### config.mk
export PLATFORM = ihp-sg13g2
export DESIGN_NAME = keypad_encoder
export DESIGN_NICKNAME = d
export VERILOG_FILES = /design/src/rtl/keypad_encoder.sv
export SDC_FILE = /design/constraint.sdc
export NUM_CORES = 1
export LEC_CHECK = 0
export ABC_CLOCK_PERIOD_IN_PS = 1440
export BUFFER_PORTS_ARGS = -buffer_cell sg13g2_buf_2
export CAP_MARGIN = 0
export CORE_MARGIN = 20
export CORE_UTILIZATION = 55
export DETAILED_ROUTE_END_ITERATION = 12
export PLACE_DENSITY = 0.87
export SLEW_MARGIN = 20
export SYNTH_ARGS = -nofsm -noshare
export SYNTH_HDL_FRONTEND = slang
export SYNTH_SLANG_ARGS = --single-unit
export TNS_END_PERCENT = 5
### constraint.sdc
create_clock -name clock -period 1.44 [get_ports clock]
set_input_delay 0.288 -clock clock [delete_from_list [all_inputs] [get_ports clock]]
set_output_delay 0.288 -clock clock [all_outputs]
set_load 0.02 [all_outputs]
### src/rtl/keypad_encoder.sv
// Debounced 10-key keypad to BCD encoder feeding a timer's parallel load port.
// Optional build macro KEYPAD_DIGIT_LIMIT_EN caps entry at three digits per enable window.
module keypad_encoder #(
  parameter int DEB_CYCLES = 4
) (
  input  logic       clock,
  input  logic       clr,
  input  logic [9:0] keys,
  input  logic       enable,
  output logic [3:0] data,
  output logic       loadn,
  output logic       busy
);

  typedef enum logic [1:0] {
    IDLE     = 2'd0,
    DEBOUNCE = 2'd1,
    EMIT     = 2'd2,
    HOLD     = 2'd3
  } state_t;

  localparam logic [3:0] DEB_LIMIT = 4'(DEB_CYCLES);

  state_t     state_reg;
  logic [9:0] sync1_reg;
  logic [9:0] ks_reg;
  logic [9:0] pattern_reg;
  logic [3:0] code_reg;
  logic [3:0] cnt_reg;
  logic [3:0] data_reg;
  logic       loadn_reg;
  logic       busy_reg;

  logic [3:0] cnt_next;
  logic       cnt_done;
  logic       ks_any;
  logic       ks_multi;
  logic       ks_one_hot;
  logic [3:0] ks_code;
  logic       ks_match;
  logic       enter_emit;
  logic       key_accept;

  // Two-flop synchronizer; every decision below looks only at ks_reg.
  always_ff @(posedge clock) begin
    if (clr) begin
      sync1_reg <= '0;
      ks_reg    <= '0;
    end else begin
      sync1_reg <= keys;
      ks_reg    <= sync1_reg;
    end
  end

  // Scan the synchronized lines: any bit, more than one bit, and index of the set bit.
  always_comb begin
    ks_any   = 1'b0;
    ks_multi = 1'b0;
    ks_code  = 4'd0;
    for (int i = 0; i < 10; i++) begin
      if (ks_reg[i]) begin
        ks_multi = ks_multi | ks_any;
        ks_any   = 1'b1;
        ks_code  = 4'(i);
      end
    end
  end

  assign ks_one_hot = ks_any & ~ks_multi;
  assign ks_match   = (ks_reg == pattern_reg);

  // Saturating increment so a long hold can never wrap the counter.
  assign cnt_next = (cnt_reg == 4'hF) ? cnt_reg : cnt_reg + 4'd1;
  assign cnt_done = (cnt_next >= DEB_LIMIT);

  assign enter_emit = (state_reg == DEBOUNCE) && ks_match && enable && cnt_done;

`ifdef KEYPAD_DIGIT_LIMIT_EN
  logic [1:0] digit_reg;

  // Counts digits loaded since enable last went high; three fills m:ss.
  always_ff @(posedge clock) begin
    if (clr) begin
      digit_reg <= 2'd0;
    end else if (!enable) begin
      digit_reg <= 2'd0;
    end else if (enter_emit && (digit_reg != 2'd3)) begin
      digit_reg <= digit_reg + 2'd1;
    end
  end

  assign key_accept = (digit_reg != 2'd3);
`else
  assign key_accept = 1'b1;
`endif

  always_ff @(posedge clock) begin
    if (clr) begin
      state_reg   <= IDLE;
      pattern_reg <= '0;
      code_reg    <= 4'd0;
      cnt_reg     <= 4'd0;
      data_reg    <= 4'd0;
      loadn_reg   <= 1'b1;
      busy_reg    <= 1'b0;
    end else begin
      loadn_reg <= 1'b1;
      unique case (state_reg)
        IDLE: begin
          if (ks_one_hot && enable && key_accept) begin
            state_reg   <= DEBOUNCE;
            pattern_reg <= ks_reg;
            code_reg    <= ks_code;
            cnt_reg     <= 4'd1;
            busy_reg    <= 1'b1;
          end
        end
        DEBOUNCE: begin
          if (!ks_match) begin
            // Key bounced, changed, or a second key joined: drop silently.
            state_reg <= IDLE;
            cnt_reg   <= 4'd0;
            busy_reg  <= 1'b0;
          end else if (!enable) begin
            // Timer started mid-press; wait for release without loading.
            state_reg <= HOLD;
            cnt_reg   <= 4'd0;
            busy_reg  <= 1'b1;
          end else if (cnt_done) begin
            state_reg <= EMIT;
            cnt_reg   <= 4'd0;
            data_reg  <= code_reg;
            loadn_reg <= 1'b0;
            busy_reg  <= 1'b1;
          end else begin
            cnt_reg <= cnt_next;
          end
        end
        EMIT: begin
          state_reg <= HOLD;
          cnt_reg   <= 4'd0;
          busy_reg  <= 1'b1;
        end
        HOLD: begin
          if (ks_any) begin
            cnt_reg <= 4'd0;
          end else if (cnt_done) begin
            state_reg <= IDLE;
            cnt_reg   <= 4'd0;
            busy_reg  <= 1'b0;
          end else begin
            cnt_reg <= cnt_next;
          end
        end
        default: begin
          state_reg <= IDLE;
          cnt_reg   <= 4'd0;
          loadn_reg <= 1'b1;
          busy_reg  <= 1'b0;
        end
      endcase
    end
  end

  assign data  = data_reg;
  assign loadn = loadn_reg;
  assign busy  = busy_reg;

endmodule

Yosys cells after proc, flatten, opt, wreduce, memory -nomap -nowiden --
Cells that the tools add are included.
Storage, ports and cells: register bits after elaboration 46, bits in latches 0, memory bits (writable) 0, bits in read-only memories 0, bits of input ports 13, output and inout bits 6, logic and storage cells 89, memories kept 0
Cells by class: add/sub/neg operators 1, multiply operators 0, divide/modulo/power cells 0, order comparisons 1, eq/ne operators 9, shifts and indexed selects 0, muxes and demuxes 50, bitwise logic cells 13, reductions and logical operators 6
Operator list (count):
- 4-bit 2-to-1 mux | 14
- 1-bit 2-to-1 mux | 27
- 4-bit one-hot mux with 4 select lines | 1
- 2-bit 2-to-1 mux | 6
- 10-bit equality test | 1
- 1-bit OR | 8
- 2-bit one-hot mux with 4 select lines | 1
- 4-bit AND reduction | 2
- 2-bit inequality test (second input constant) | 3
- 4-bit by 1-bit adder with 4-bit output (second input constant) | 1
- 2-bit equality test (second input constant) | 2
- 4-bit equality test (second input constant) | 1
- 4-bit by 3-bit >= comparator with 1-bit output (second input constant) | 1
- 4-bit inequality test (second input constant) | 1
- 1-bit NOT | 4
- 1-bit one-hot mux with 4 select lines | 1
- 4-bit OR reduction | 1
- 2-bit by 1-bit equality test with 1-bit output (second input constant) | 1
- 2-bit logical NOT | 1
- 2-bit AND reduction | 1
- 1-bit AND | 1
- 1-bit logical AND | 1

Longest topological paths before layout --
Gate-level depths: netlist of run 1.
depth in word-level cells 23, gate-level depth with buffers 8, mapped depth without buffers 6

Worst setup path before layout of run 1 --
Ideal clock, no wire load.
path kind register to register, start point register ks_reg[3], end point register code_reg[3], library setup time 117 ps, arrival 1170 ps, slack 153 ps, cell stages (with the launch flop) 8, clock period less this slack 1287 ps, cells stage by stage dfrbpq_1 -> nor4_2 -> nand4_1 -> nand3_1 -> and4_1 -> buf_8 -> mux2_1 -> and2_1
Between the ends: longest elaborated chain between the ends 17
Ends and longest elaborated chain:
- from (decl) | line 26 | logic [9:0] ks_reg;
- from (signal assigned) | line 51 | ks_reg <= sync1_reg;
- 1-bit 2-to-1 mux | line 61 | if (ks_reg[i]) begin
- 1-bit OR | line 62 | ks_multi = ks_multi | ks_any;
- 1-bit 2-to-1 mux | line 61
- 1-bit OR | line 62
- 1-bit 2-to-1 mux | line 61
- 1-bit OR | line 62
- 1-bit 2-to-1 mux | line 61
- 1-bit OR | line 62
- 1-bit 2-to-1 mux | line 61
- 1-bit OR | line 62
- 1-bit 2-to-1 mux | line 61
- 1-bit OR | line 62
- 1-bit 2-to-1 mux | line 61
- 1-bit NOT | line 69 | assign ks_one_hot = ks_any & ~ks_multi;
- 1-bit AND | line 69
- 1-bit logical AND | line 110 | if (ks_one_hot && enable && key_accept) begin
- 2-bit AND reduction (no line)
- to (signal assigned) | line 113 | code_reg <= ks_code;
- to (decl) | line 28 | logic [3:0] code_reg;
Parallel ways exist; a longest one is shown, timed or not. A chain may end at the register's enable or synchronous reset.

Worst setup path after layout of run 1 --
Ends and elaborated chain as after synthesis.

==> results.cfg, run 1 <==
[worst_setup_path]
cp_data_arrival_time_ns = 1.53
critical_path.cell_chain = nor4_2, buf_2, nand4_1, nand3_1, and4_2, buf_1, mux2_1, and2_1
cp-end-kind = flip-flop
worst_setup_path_start_kind = flip-flop
critPathKind = reg2reg
timing.critical_path.slowest_cell_delay_ns = 0.26
critPathSlowestCell = and4_2
critical_path.max_fanout = 8
worst-endpoint-required_ns = 1.56

[sta]
tightestPinTransition_ns = 0.231
finalWorstPathRequiredPeriod_ns = 1.41
clock_skew_ns = 0.00517
layout_worst_path_cycle_share = 0.980
finalMaxSlewViolations = 0
rsz0062_at_grt = true
fanout_violations = 0
fin_ws_ns = 0.0295
timing.fmax_mhz = 709
timing_hold_violations_final = 0
finalSetupViolCount = 0
max-slew-margin-rel = 0.908

[cts]
cts_inserted_buffers = 9
clock-sinks = 44
clk-insertion-delay-late_ns = 0.22
cts_tree = done
root_buffer = buf_4
h-tree-depth = 3
cts-hold-fix-buffers = 0
cts.reportedPaths.clkPinSlew_ns = 0.04
clockBufferDepth = 2

[global_routing]
grt_pass1_vias = 1670
gr-total-overflow = 0
grt_pass1_wl_um = 9720
grt_usage = 0.0561
maximum_number_of_pins_on_one_net_before_global_route_repair = 9
grt_antenna_before_repair = 0

[floorplanning]
num_tap_cells = 0
number_of_top_level_pins = 19
fp.coreArea_um2 = 6590
floorplan.die_area_um2 = 15200
die_h_um = 123
floorplan.initialDensity = 0.578
core.rowCount = 21
fp.dieW_um = 123

[yosys]
synth.yosys.seq_area_share = 0.565
post-synth-top-area-cell = dfrbpq_1
synth-seq-cells = 44
yosysWarnings = 1
synthTopCellsByArea = dfrbpq_1 (57%), a21oi_1 (5.2%), nor2b_1 (5.0%), nand2_1 (4.2%), xor2_1 (3.8%)
most_repeated_cell_in_the_gate_level_netlist_after_synthesis = dfrbpq_1
post_synth.cell_area_avg_um2 = 17.6
synth_top_area_share = 0.565
post_synth_inst_count = 217
ys_dominant_reg_cell = dfrbpq_1
netlist_top_cells_count = dfrbpq_1 (44), a21oi_1 (22), nand2_1 (22), nor2b_1 (21), nand2b_1 (15)
synth_area_um2 = 3810
synthDistinctLibCells = 25

[run_status]
outcome = finished clean

[routing]
ant_nets = 0
drc = 0
drt_wl_total_um = 6040
first_pass_detailed_route_iteration_total = 4
viasPerCell = 5.23
wire_per_inst_um = 19.2
route.vias.total = 1649
initial_drt_markers = 108

[power_and_ir_drop]
p_int_mw = 2.06
share_comb_of_total_power = 0.094
swShare = 0.162
power.clock.fraction = 0.200
vdd.ir_drop.worst_v = 0.00459
sequentialPowerShare = 0.706
power_density_nw_per_um2 = 534
power.static_leakage_nw = 144
total_switching_power_mw = 0.399

[final_layout]
post_layout_nonfiller_instances = 315
nFillCells = 320
multi_input_comb_area_um2 = 1480
finalNetCount = 326
synthToLayoutAreaGrowth_pct = 20.8
layout-drive-gt1-share = 0.133
num_antenna_cells = 0
register_area_um2 = 2160

[placed_design]
placed_cells_incl_taps = 293
dp.final_hpwl_um = 4450
worst_slack_placed_ns = 0.0318
io_buffer_count = 18
gp_congestion = 0.493

[min_path]
worst_hold_path_type = in2reg

[run]
timing.max_cap.violations = 0
==> layout by cell type, fill, tap and decap left out <==
cell type  synthesis  layout
nand2b_1          15      15
buf_4              0      11
dfrbpq_1          44      40
tiehi              1      44
a21o_1             1       1
dfrbpq_2           0       4
nor4_2             2       2
or2_1              1       1
nand2_1           22      22
nor4_1             5       5
nor2_2             0       1
a21oi_1           22      22
buf_1              6      27
o21ai_1           11      11
nand3b_1           1       1
a22oi_1            2       2
nand4_1            6       6
and2_1             5       5
nor2b_1           21      21
mux2_1             2       2
xor2_1            10      10
and4_2             0       1
a221oi_1           4       4
buf_2              0      22
and4_1             2       1
nor2_1            10       9
nor3_1             5       4
inv_1             13      17
nand3_1            3       3
nor3_2             0       1
==> worst max-delay path, delay by kind of cell (launching register included) <==
kind	cells	cell delay [ns]
and+or+nand+nor	5	0.70
buffers and inverters	2	0.23
DFF	1	0.21
muxes	1	0.16
==> kinds of logic (layout without fill, tap and decap cells) <==
logic type	after synthesis	count (layout)	synth area share
and+or+nand+nor	98	98	0.234
DFF	44	44	0.565
AOI/OAI and AO/OA	40	40	0.103
buffers and inverters	22	77	0.0485
xor gates and xnor gates	10	10	0.0381
muxes	2	2	0.00952
other	1	44	0.00190
==> final timing paths <==
check / start / endpoint / slack (ns) / depth (start not counted)
setup / recovery: ks_reg[3] / code_reg[3] / 0.03 / 8
hold / removal: keys[4] / sync1_reg[4] / 0.21 / 2
setup reg to reg: ks_reg[3] / code_reg[3] / 0.03 / 8
hold reg to reg: sync1_reg[8] / ks_reg[8] / 0.26 / 1
==> power groups by stage <==
stage	sequential (mW)	clock (mW)	combinational [mW]
after floorplan	1.75	0	0.168
final	1.74	0.492	0.232
after global placement	1.75	0	0.203
after global routing	1.74	0.549	0.257
after detailed placement	1.75	0	0.209
after CTS	1.73	0.508	0.213
==> area by class of cell <==
class | count | area share
Clock inverter | 4 | 0.00473
Inverter | 13 | 0.0154
Sequential cell | 44 | 0.469
Timing Repair Buffer | 51 | 0.0922
Tie cell | 44 | 0.0693
Multi-Input combinational cell | 150 | 0.321
Clock buffer | 9 | 0.0284
==> what timing repair did <==
| item | in CTS | in global routing |
|---|---|---|
| gates resized for setup | 0 | 8 |
| endpoints found under the setup margin | 4 | 20 |
| setup buffers | 2 | 7 |
| pin swaps | 1 | 10 |
| hold endpoints to repair | 0 | 0 |
==> through the flow <==
stage,utilization,setup TNS [ns],hold slack [ns],area [um2],power [mW]
floorplan,-,0,0.246,4120,1.92
finish,0.699,0,0.212,4610,2.46
global route,0.699,-0.434,0.193,4610,2.54
global placement,0.661,0,0.247,4350,1.96
detailed placement,0.661,0,0.250,4350,1.96
CTS,0.686,0,0.202,4520,2.45
==> per-layer routing <==
metal / up-vias / GRT usage / wire, um
Metal1: 916 / - / -
Metal2: 694 / 0.149 / 3490
Metal3: 39 / 0.0828 / 2290
Metal4: 0 / 0.00185 / 257
Metal5: - / 0 / 0
No activity file was read; power rests on OpenSTA's default activity.
==> inputs of run 2 (changes only) <==
- CORE_ASPECT_RATIO: not set -> 0.6
==> run 2 against run 1 <==
  * The run now ends with setup timing unresolved
  * Clock power is 2% higher
  * Setup slack got worse by 0.048 ns
  * Non-clock buffer count down 3
  * Clock skew is essentially flat
  * Die area up 1.4%
  * Cell count decreased by 0.95%
  * Critical path depth unchanged
  * Cell area decreased by 0.75%
  * Critical path type unchanged
  * Largest cell class unchanged
==> results.cfg, run 2 (same netlist as run 1, synthesis figures left out) <==
[floorplanning]
num_tap_cells = 0
fp.dieW_um = 147
core.rowCount = 16
fp.coreArea_um2 = 6470
floorplan.die_area_um2 = 15400
number_of_top_level_pins = 19
die_h_um = 104
floorplan.initialDensity = 0.589

[cts]
clockBufferDepth = 2
cts_inserted_buffers = 9
clock-sinks = 44
cts-hold-fix-buffers = 0
root_buffer = buf_4
clk-insertion-delay-late_ns = 0.23
cts_tree = done
cts.reportedPaths.clkPinSlew_ns = 0.05
h-tree-depth = 3

[routing]
first_pass_detailed_route_iteration_total = 4
ant_nets = 0
metal2_length_um = 3240
viasPerCell = 5.53
drt_wl_total_um = 6400
top_signal_layer_used = Metal5
detailroute.wirelength.metal4_um = 257
initial_drt_markers = 176
drc = 0
wl_metal3_um = 2860
route.vias.total = 1726
wire_per_inst_um = 20.5

[power_and_ir_drop]
power.static_leakage_nw = 143
power_density_nw_per_um2 = 540
vdd.ir_drop.worst_v = 0.00561

[sta]
layout_worst_path_cycle_share = 1.01
timing.fmax_mhz = 686
fin_ws_ns = -0.0186
timing_hold_violations_final = 0
rsz0062_at_grt = true
finalWorstPathRequiredPeriod_ns = 1.46
fanout_violations = 0
clock_skew_ns = 0.00471
accumulated_negative_setup_slack_ns = -0.0204
tightestPinTransition_ns = 0.248
finalSetupViolCount = 2
finalMaxSlewViolations = 0
max-slew-margin-rel = 0.901

[final_layout]
layout.cells.most_common_list = dfrbpq_1 (44), tiehi (44), buf_1 (27), nand2_1 (22), a21oi_1 (22)
layout-drive-gt1-share = 0.115
num_antenna_cells = 0
finalNetCount = 323
post_layout_nonfiller_instances = 312
nFillCells = 296
synthToLayoutAreaGrowth_pct = 19.9

[worst_setup_path]
critical_path.max_fanout = 8
worst-endpoint-required_ns = 1.56
cp_data_arrival_time_ns = 1.58
critPathKind = reg2reg
worst_setup_path_start_kind = flip-flop
cp-end-kind = flip-flop

[placed_design]
gp_congestion = 0.492
placed_cells_incl_taps = 295
dp.final_hpwl_um = 4820
io_buffer_count = 18

[global_routing]
maximum_number_of_pins_on_one_net_before_global_route_repair = 9
grt_antenna_before_repair = 0
gr-total-overflow = 0
grt_usage = 0.0605
grt_pass1_wl_um = 10300
grt_pass1_vias = 1737

[run_status]
violations = setup timing
outcome = complete, but fails checks

[min_path]
worst_hold_path_type = in2reg

[run]
timing.max_cap.violations = 0
run 2: changes by cell type in the layout (fill, tap and decap cells not counted), sizes merged:
cell	change
buf	-3
run 2: path summary, 6_finish.rpt:
path                                   start      endpoint  slack, ns  depth (start not counted)
worst max-delay path               ks_reg[3]   code_reg[3]      -0.02                          8
worst min-delay path                 keys[3]  sync1_reg[3]       0.21                          2
worst max register to register     ks_reg[3]   code_reg[3]      -0.02                          8
worst min register to register  sync1_reg[1]     ks_reg[1]       0.26                          1
run 2: through the flow:
stage               power (mW)  hold WS, ns  utilization  setup slack (ns)  area (um2)
finish                    2.47        0.208        0.706           -0.0186        4570
global route              2.55        0.182        0.706            -0.109        4570
CTS                       2.47        0.194        0.702           0.00449        4540
detailed placement        1.97        0.249        0.674          -0.00698        4360
global placement          1.96        0.248        0.674            0.0612        4360
floorplan                 1.92        0.246            -             0.153        4120
run 2: repair_timing:
action / in CTS / in global routing
pin swaps: 1 / 3
setup buffers: 2 / 2
gates resized for setup: 3 / 2
endpoints found under the setup margin: 15 / 21
run 2: final cells by class:
class | count | area, um2 | area share
flip-flops and latches | 44 | 2160 | 0.471
multi-input cells | 150 | 1480 | 0.323
repair buffers | 48 | 397 | 0.0869
tie cells | 44 | 319 | 0.0698
clock buffers | 9 | 131 | 0.0286
inverters | 13 | 70.8 | 0.0155
clock inverters | 4 | 21.8 | 0.00476
run 2: power by group:
group / total (mW) / switching (mW) / internal [mW]
Sequential: 1.73 / 0.0238 / 1.71
Clock: 0.503 / 0.265 / 0.238
Combinational: 0.234 / 0.125 / 0.109
Total: 2.47 / 0.414 / 2.05
run 2: critical path, stage by stage, from the launching register on:
cell and delay, ns:
dfrbpq_1 0.20, buf_1 0.14, nor3_1 0.15, a221oi_1 0.08, o21ai_1 0.15, and4_2 0.29
buf_1 0.11, mux2_1 0.16, and2_1 0.08
run 2: routing by layer:
layer	global-route usage	vias up
Metal1	-	911
Metal2	0.146	754
Metal3	0.100	55
Metal4	0.00153	6
Metal5	0	-
==> inputs of run 3 (changes only) <==
- BUFFER_PORTS_ARGS: -buffer_cell sg13g2_buf_2 -> not set
- CORE_MARGIN: 20 -> 24
- DONT_BUFFER_PORTS: not set -> 1
- PLACE_DENSITY: 0.87 -> 0.74
==> run 3 against run 2 <==
  * The run still ends with setup timing unresolved
  * Wire length decreased by 6.6%
  * Clock power decreased by 1%
  * Total power decreased by 1.1%
  * Sequential share of layout area increased by 2.0 points
  * Sequential power about the same
  * Count of clock-buffer cells in the layout unchanged
  * Cell count decreased by 6.7%
  * Die area increased by 13%
  * Critical path depth unchanged
  * Critical path type unchanged
  * Largest cell class unchanged
  * Largest power group unchanged
==> results.cfg, run 3 (same netlist as run 1, synthesis figures left out) <==
[worst_setup_path]
reg2reg_from = ks_reg[7]
worst_setup_path_start_kind = flip-flop
timing.critical_path.max_delay_family = simple AND/OR/NAND/NOR gates
timing.critical_path.slowest_cell_delay_ns = 0.26
critPathSlowestCell = and4_2
critPathKind = reg2reg
critical_path.max_fanout = 7
cp_data_arrival_time_ns = 1.56
cp-end-kind = flip-flop
worst-r2r-cell-count = 8
critical_path.n_buffers_inverters = 2
setup.reg_to_reg.worst_slack_ns = -0.001
worst-endpoint-required_ns = 1.56
critical_path.cell_chain = nor4_2, buf_2, nand4_1, nand3_1, and4_2, buf_1, mux2_1, and2_1
crit-reg2reg-capture = code_reg[3]

[min_path]
worstHoldPathCells = 1
worst_hold_path_type = in2reg
timing.hold.worst.start = clr
hold_end = pattern_reg[7]

[routing]
drc = 0
initial_drt_markers = 54
route.vias.total = 1540
ant_nets = 0
first_pass_detailed_route_iteration_total = 4
viasPerCell = 5.29
drt_wl_total_um = 5980
wire_per_inst_um = 20.5

[global_routing]
grt_antenna_before_repair = 0
grt_pass1_vias = 1595
gr-total-overflow = 0
maximum_number_of_pins_on_one_net_before_global_route_repair = 44
grt_usage = 0.0491
grt_pass1_wl_um = 9380

[placed_design]
worst_slack_placed_ns = -0.0487
placed_cells_incl_taps = 266
io_buffer_count = 0
gp_congestion = 0.467
dp.final_hpwl_um = 4310

[sta]
fanout_violations = 0
finalWorstPathRequiredPeriod_ns = 1.44
tightestPinTransition_ns = 0.199
max-slew-margin-rel = 0.921
rsz0062_at_grt = true
timing_hold_violations_final = 0
finalHoldWorstSlack_ns = 0.111
fin_ws_ns = -0.00144
clock_skew_ns = 0.00503
timing.fmax_mhz = 694
finalSetupViolCount = 1
finalMaxSlewViolations = 0
layout_worst_path_cycle_share = 1.00

[final_layout]
layout.cells.most_common_list = tiehi (44), dfrbpq_1 (38), nand2_1 (22), nor2b_1 (21), a21oi_1 (21)
multi_input_comb_area_um2 = 1480
post_layout_nonfiller_instances = 291
register_area_um2 = 2170
layout-drive-gt1-share = 0.0962
postLayoutCoreUtil = 0.681
synthToLayoutAreaGrowth_pct = 15.6
num_antenna_cells = 0
finalNetCount = 302
commonest_non_fill_non_tap_cell_in_the_layout = tiehi
nFillCells = 329

[cts]
cts_tree = done
cts.reportedPaths.clkPinSlew_ns = 0.04
clk-insertion-delay-late_ns = 0.23
cts_inserted_buffers = 9
h-tree-depth = 3
root_buffer = buf_4
clock-sinks = 44
clockBufferDepth = 2

[floorplanning]
floorplan.die_area_um2 = 17500
die_h_um = 112
floorplan.initialDensity = 0.589
fp.coreArea_um2 = 6470
fp.dieW_um = 155
core.rowCount = 16
number_of_top_level_pins = 19
num_tap_cells = 0

[power_and_ir_drop]
power.static_leakage_nw = 146
power.total_mw = 2.44
power_density_nw_per_um2 = 554
vdd.ir_drop.worst_v = 0.00415

[run_status]
violations = setup timing
outcome = complete, but fails checks

[run]
timing.max_cap.violations = 0
## run 3: cell types whose count changed in the layout (fill, tap and decap cells not counted)
cell,previous run,this run
buf_2,19,5
buf_1,27,20
nor2_2,3,2
a21oi_1,22,21
nor2_1,7,8
dfrbpq_2,0,6
a21oi_2,0,1
dfrbpq_1,44,38
## run 3: where the power goes
group	switching [mW]	internal, mW
registers	0.0285	1.71
logic	0.103	0.101
clock network	0.260	0.238
total	0.391	2.05
## run 3: worst max path at each step
stage	slack (ns)	end	start	cells after the start
after global placement	0.008	pattern_reg[5]	ks_reg[6]	8
final	-0.001	code_reg[3]	ks_reg[7]	8
after CTS	0.002	pattern_reg[2]	ks_reg[7]	7
after floorplan	0.15	code_reg[3]	ks_reg[3]	7
after detailed placement	-0.05	pattern_reg[2]	ks_reg[6]	8
after global routing	-0.10	code_reg[3]	ks_reg[7]	8
## run 3: per-stage QoR
stage / TNS (ns) / area, um2
after floorplan: 0 / 4120
after global placement: 0 / 4120
after detailed placement: -0.131 / 4120
after CTS: 0 / 4290
after global routing: -1.05 / 4410
final: -0.00144 / 4410
## run 3: routing by layer
layer	vias up	wire length, um	global-route usage
Metal1	870	-	-
Metal5	-	0	0
Metal4	0	153	0
Metal2	639	3070	0.112
Metal3	31	2760	0.0867
## run 3: area by class of cell
cell class | count | share of cell area
Sequential cell | 44 | 0.492
Clock inverter | 4 | 0.00494
Tie cell | 44 | 0.0725
Inverter | 13 | 0.0161
Multi-Input combinational cell | 150 | 0.336
Clock buffer | 9 | 0.0296
Timing Repair Buffer | 27 | 0.0498
## run 3: timing repair
item,in CTS,in global routing
resized for setup,4,11
hold buffers,0,0
pin swaps,0,11
gates cloned,0,0
setup endpoints to repair,11,21
setup buffers,0,12
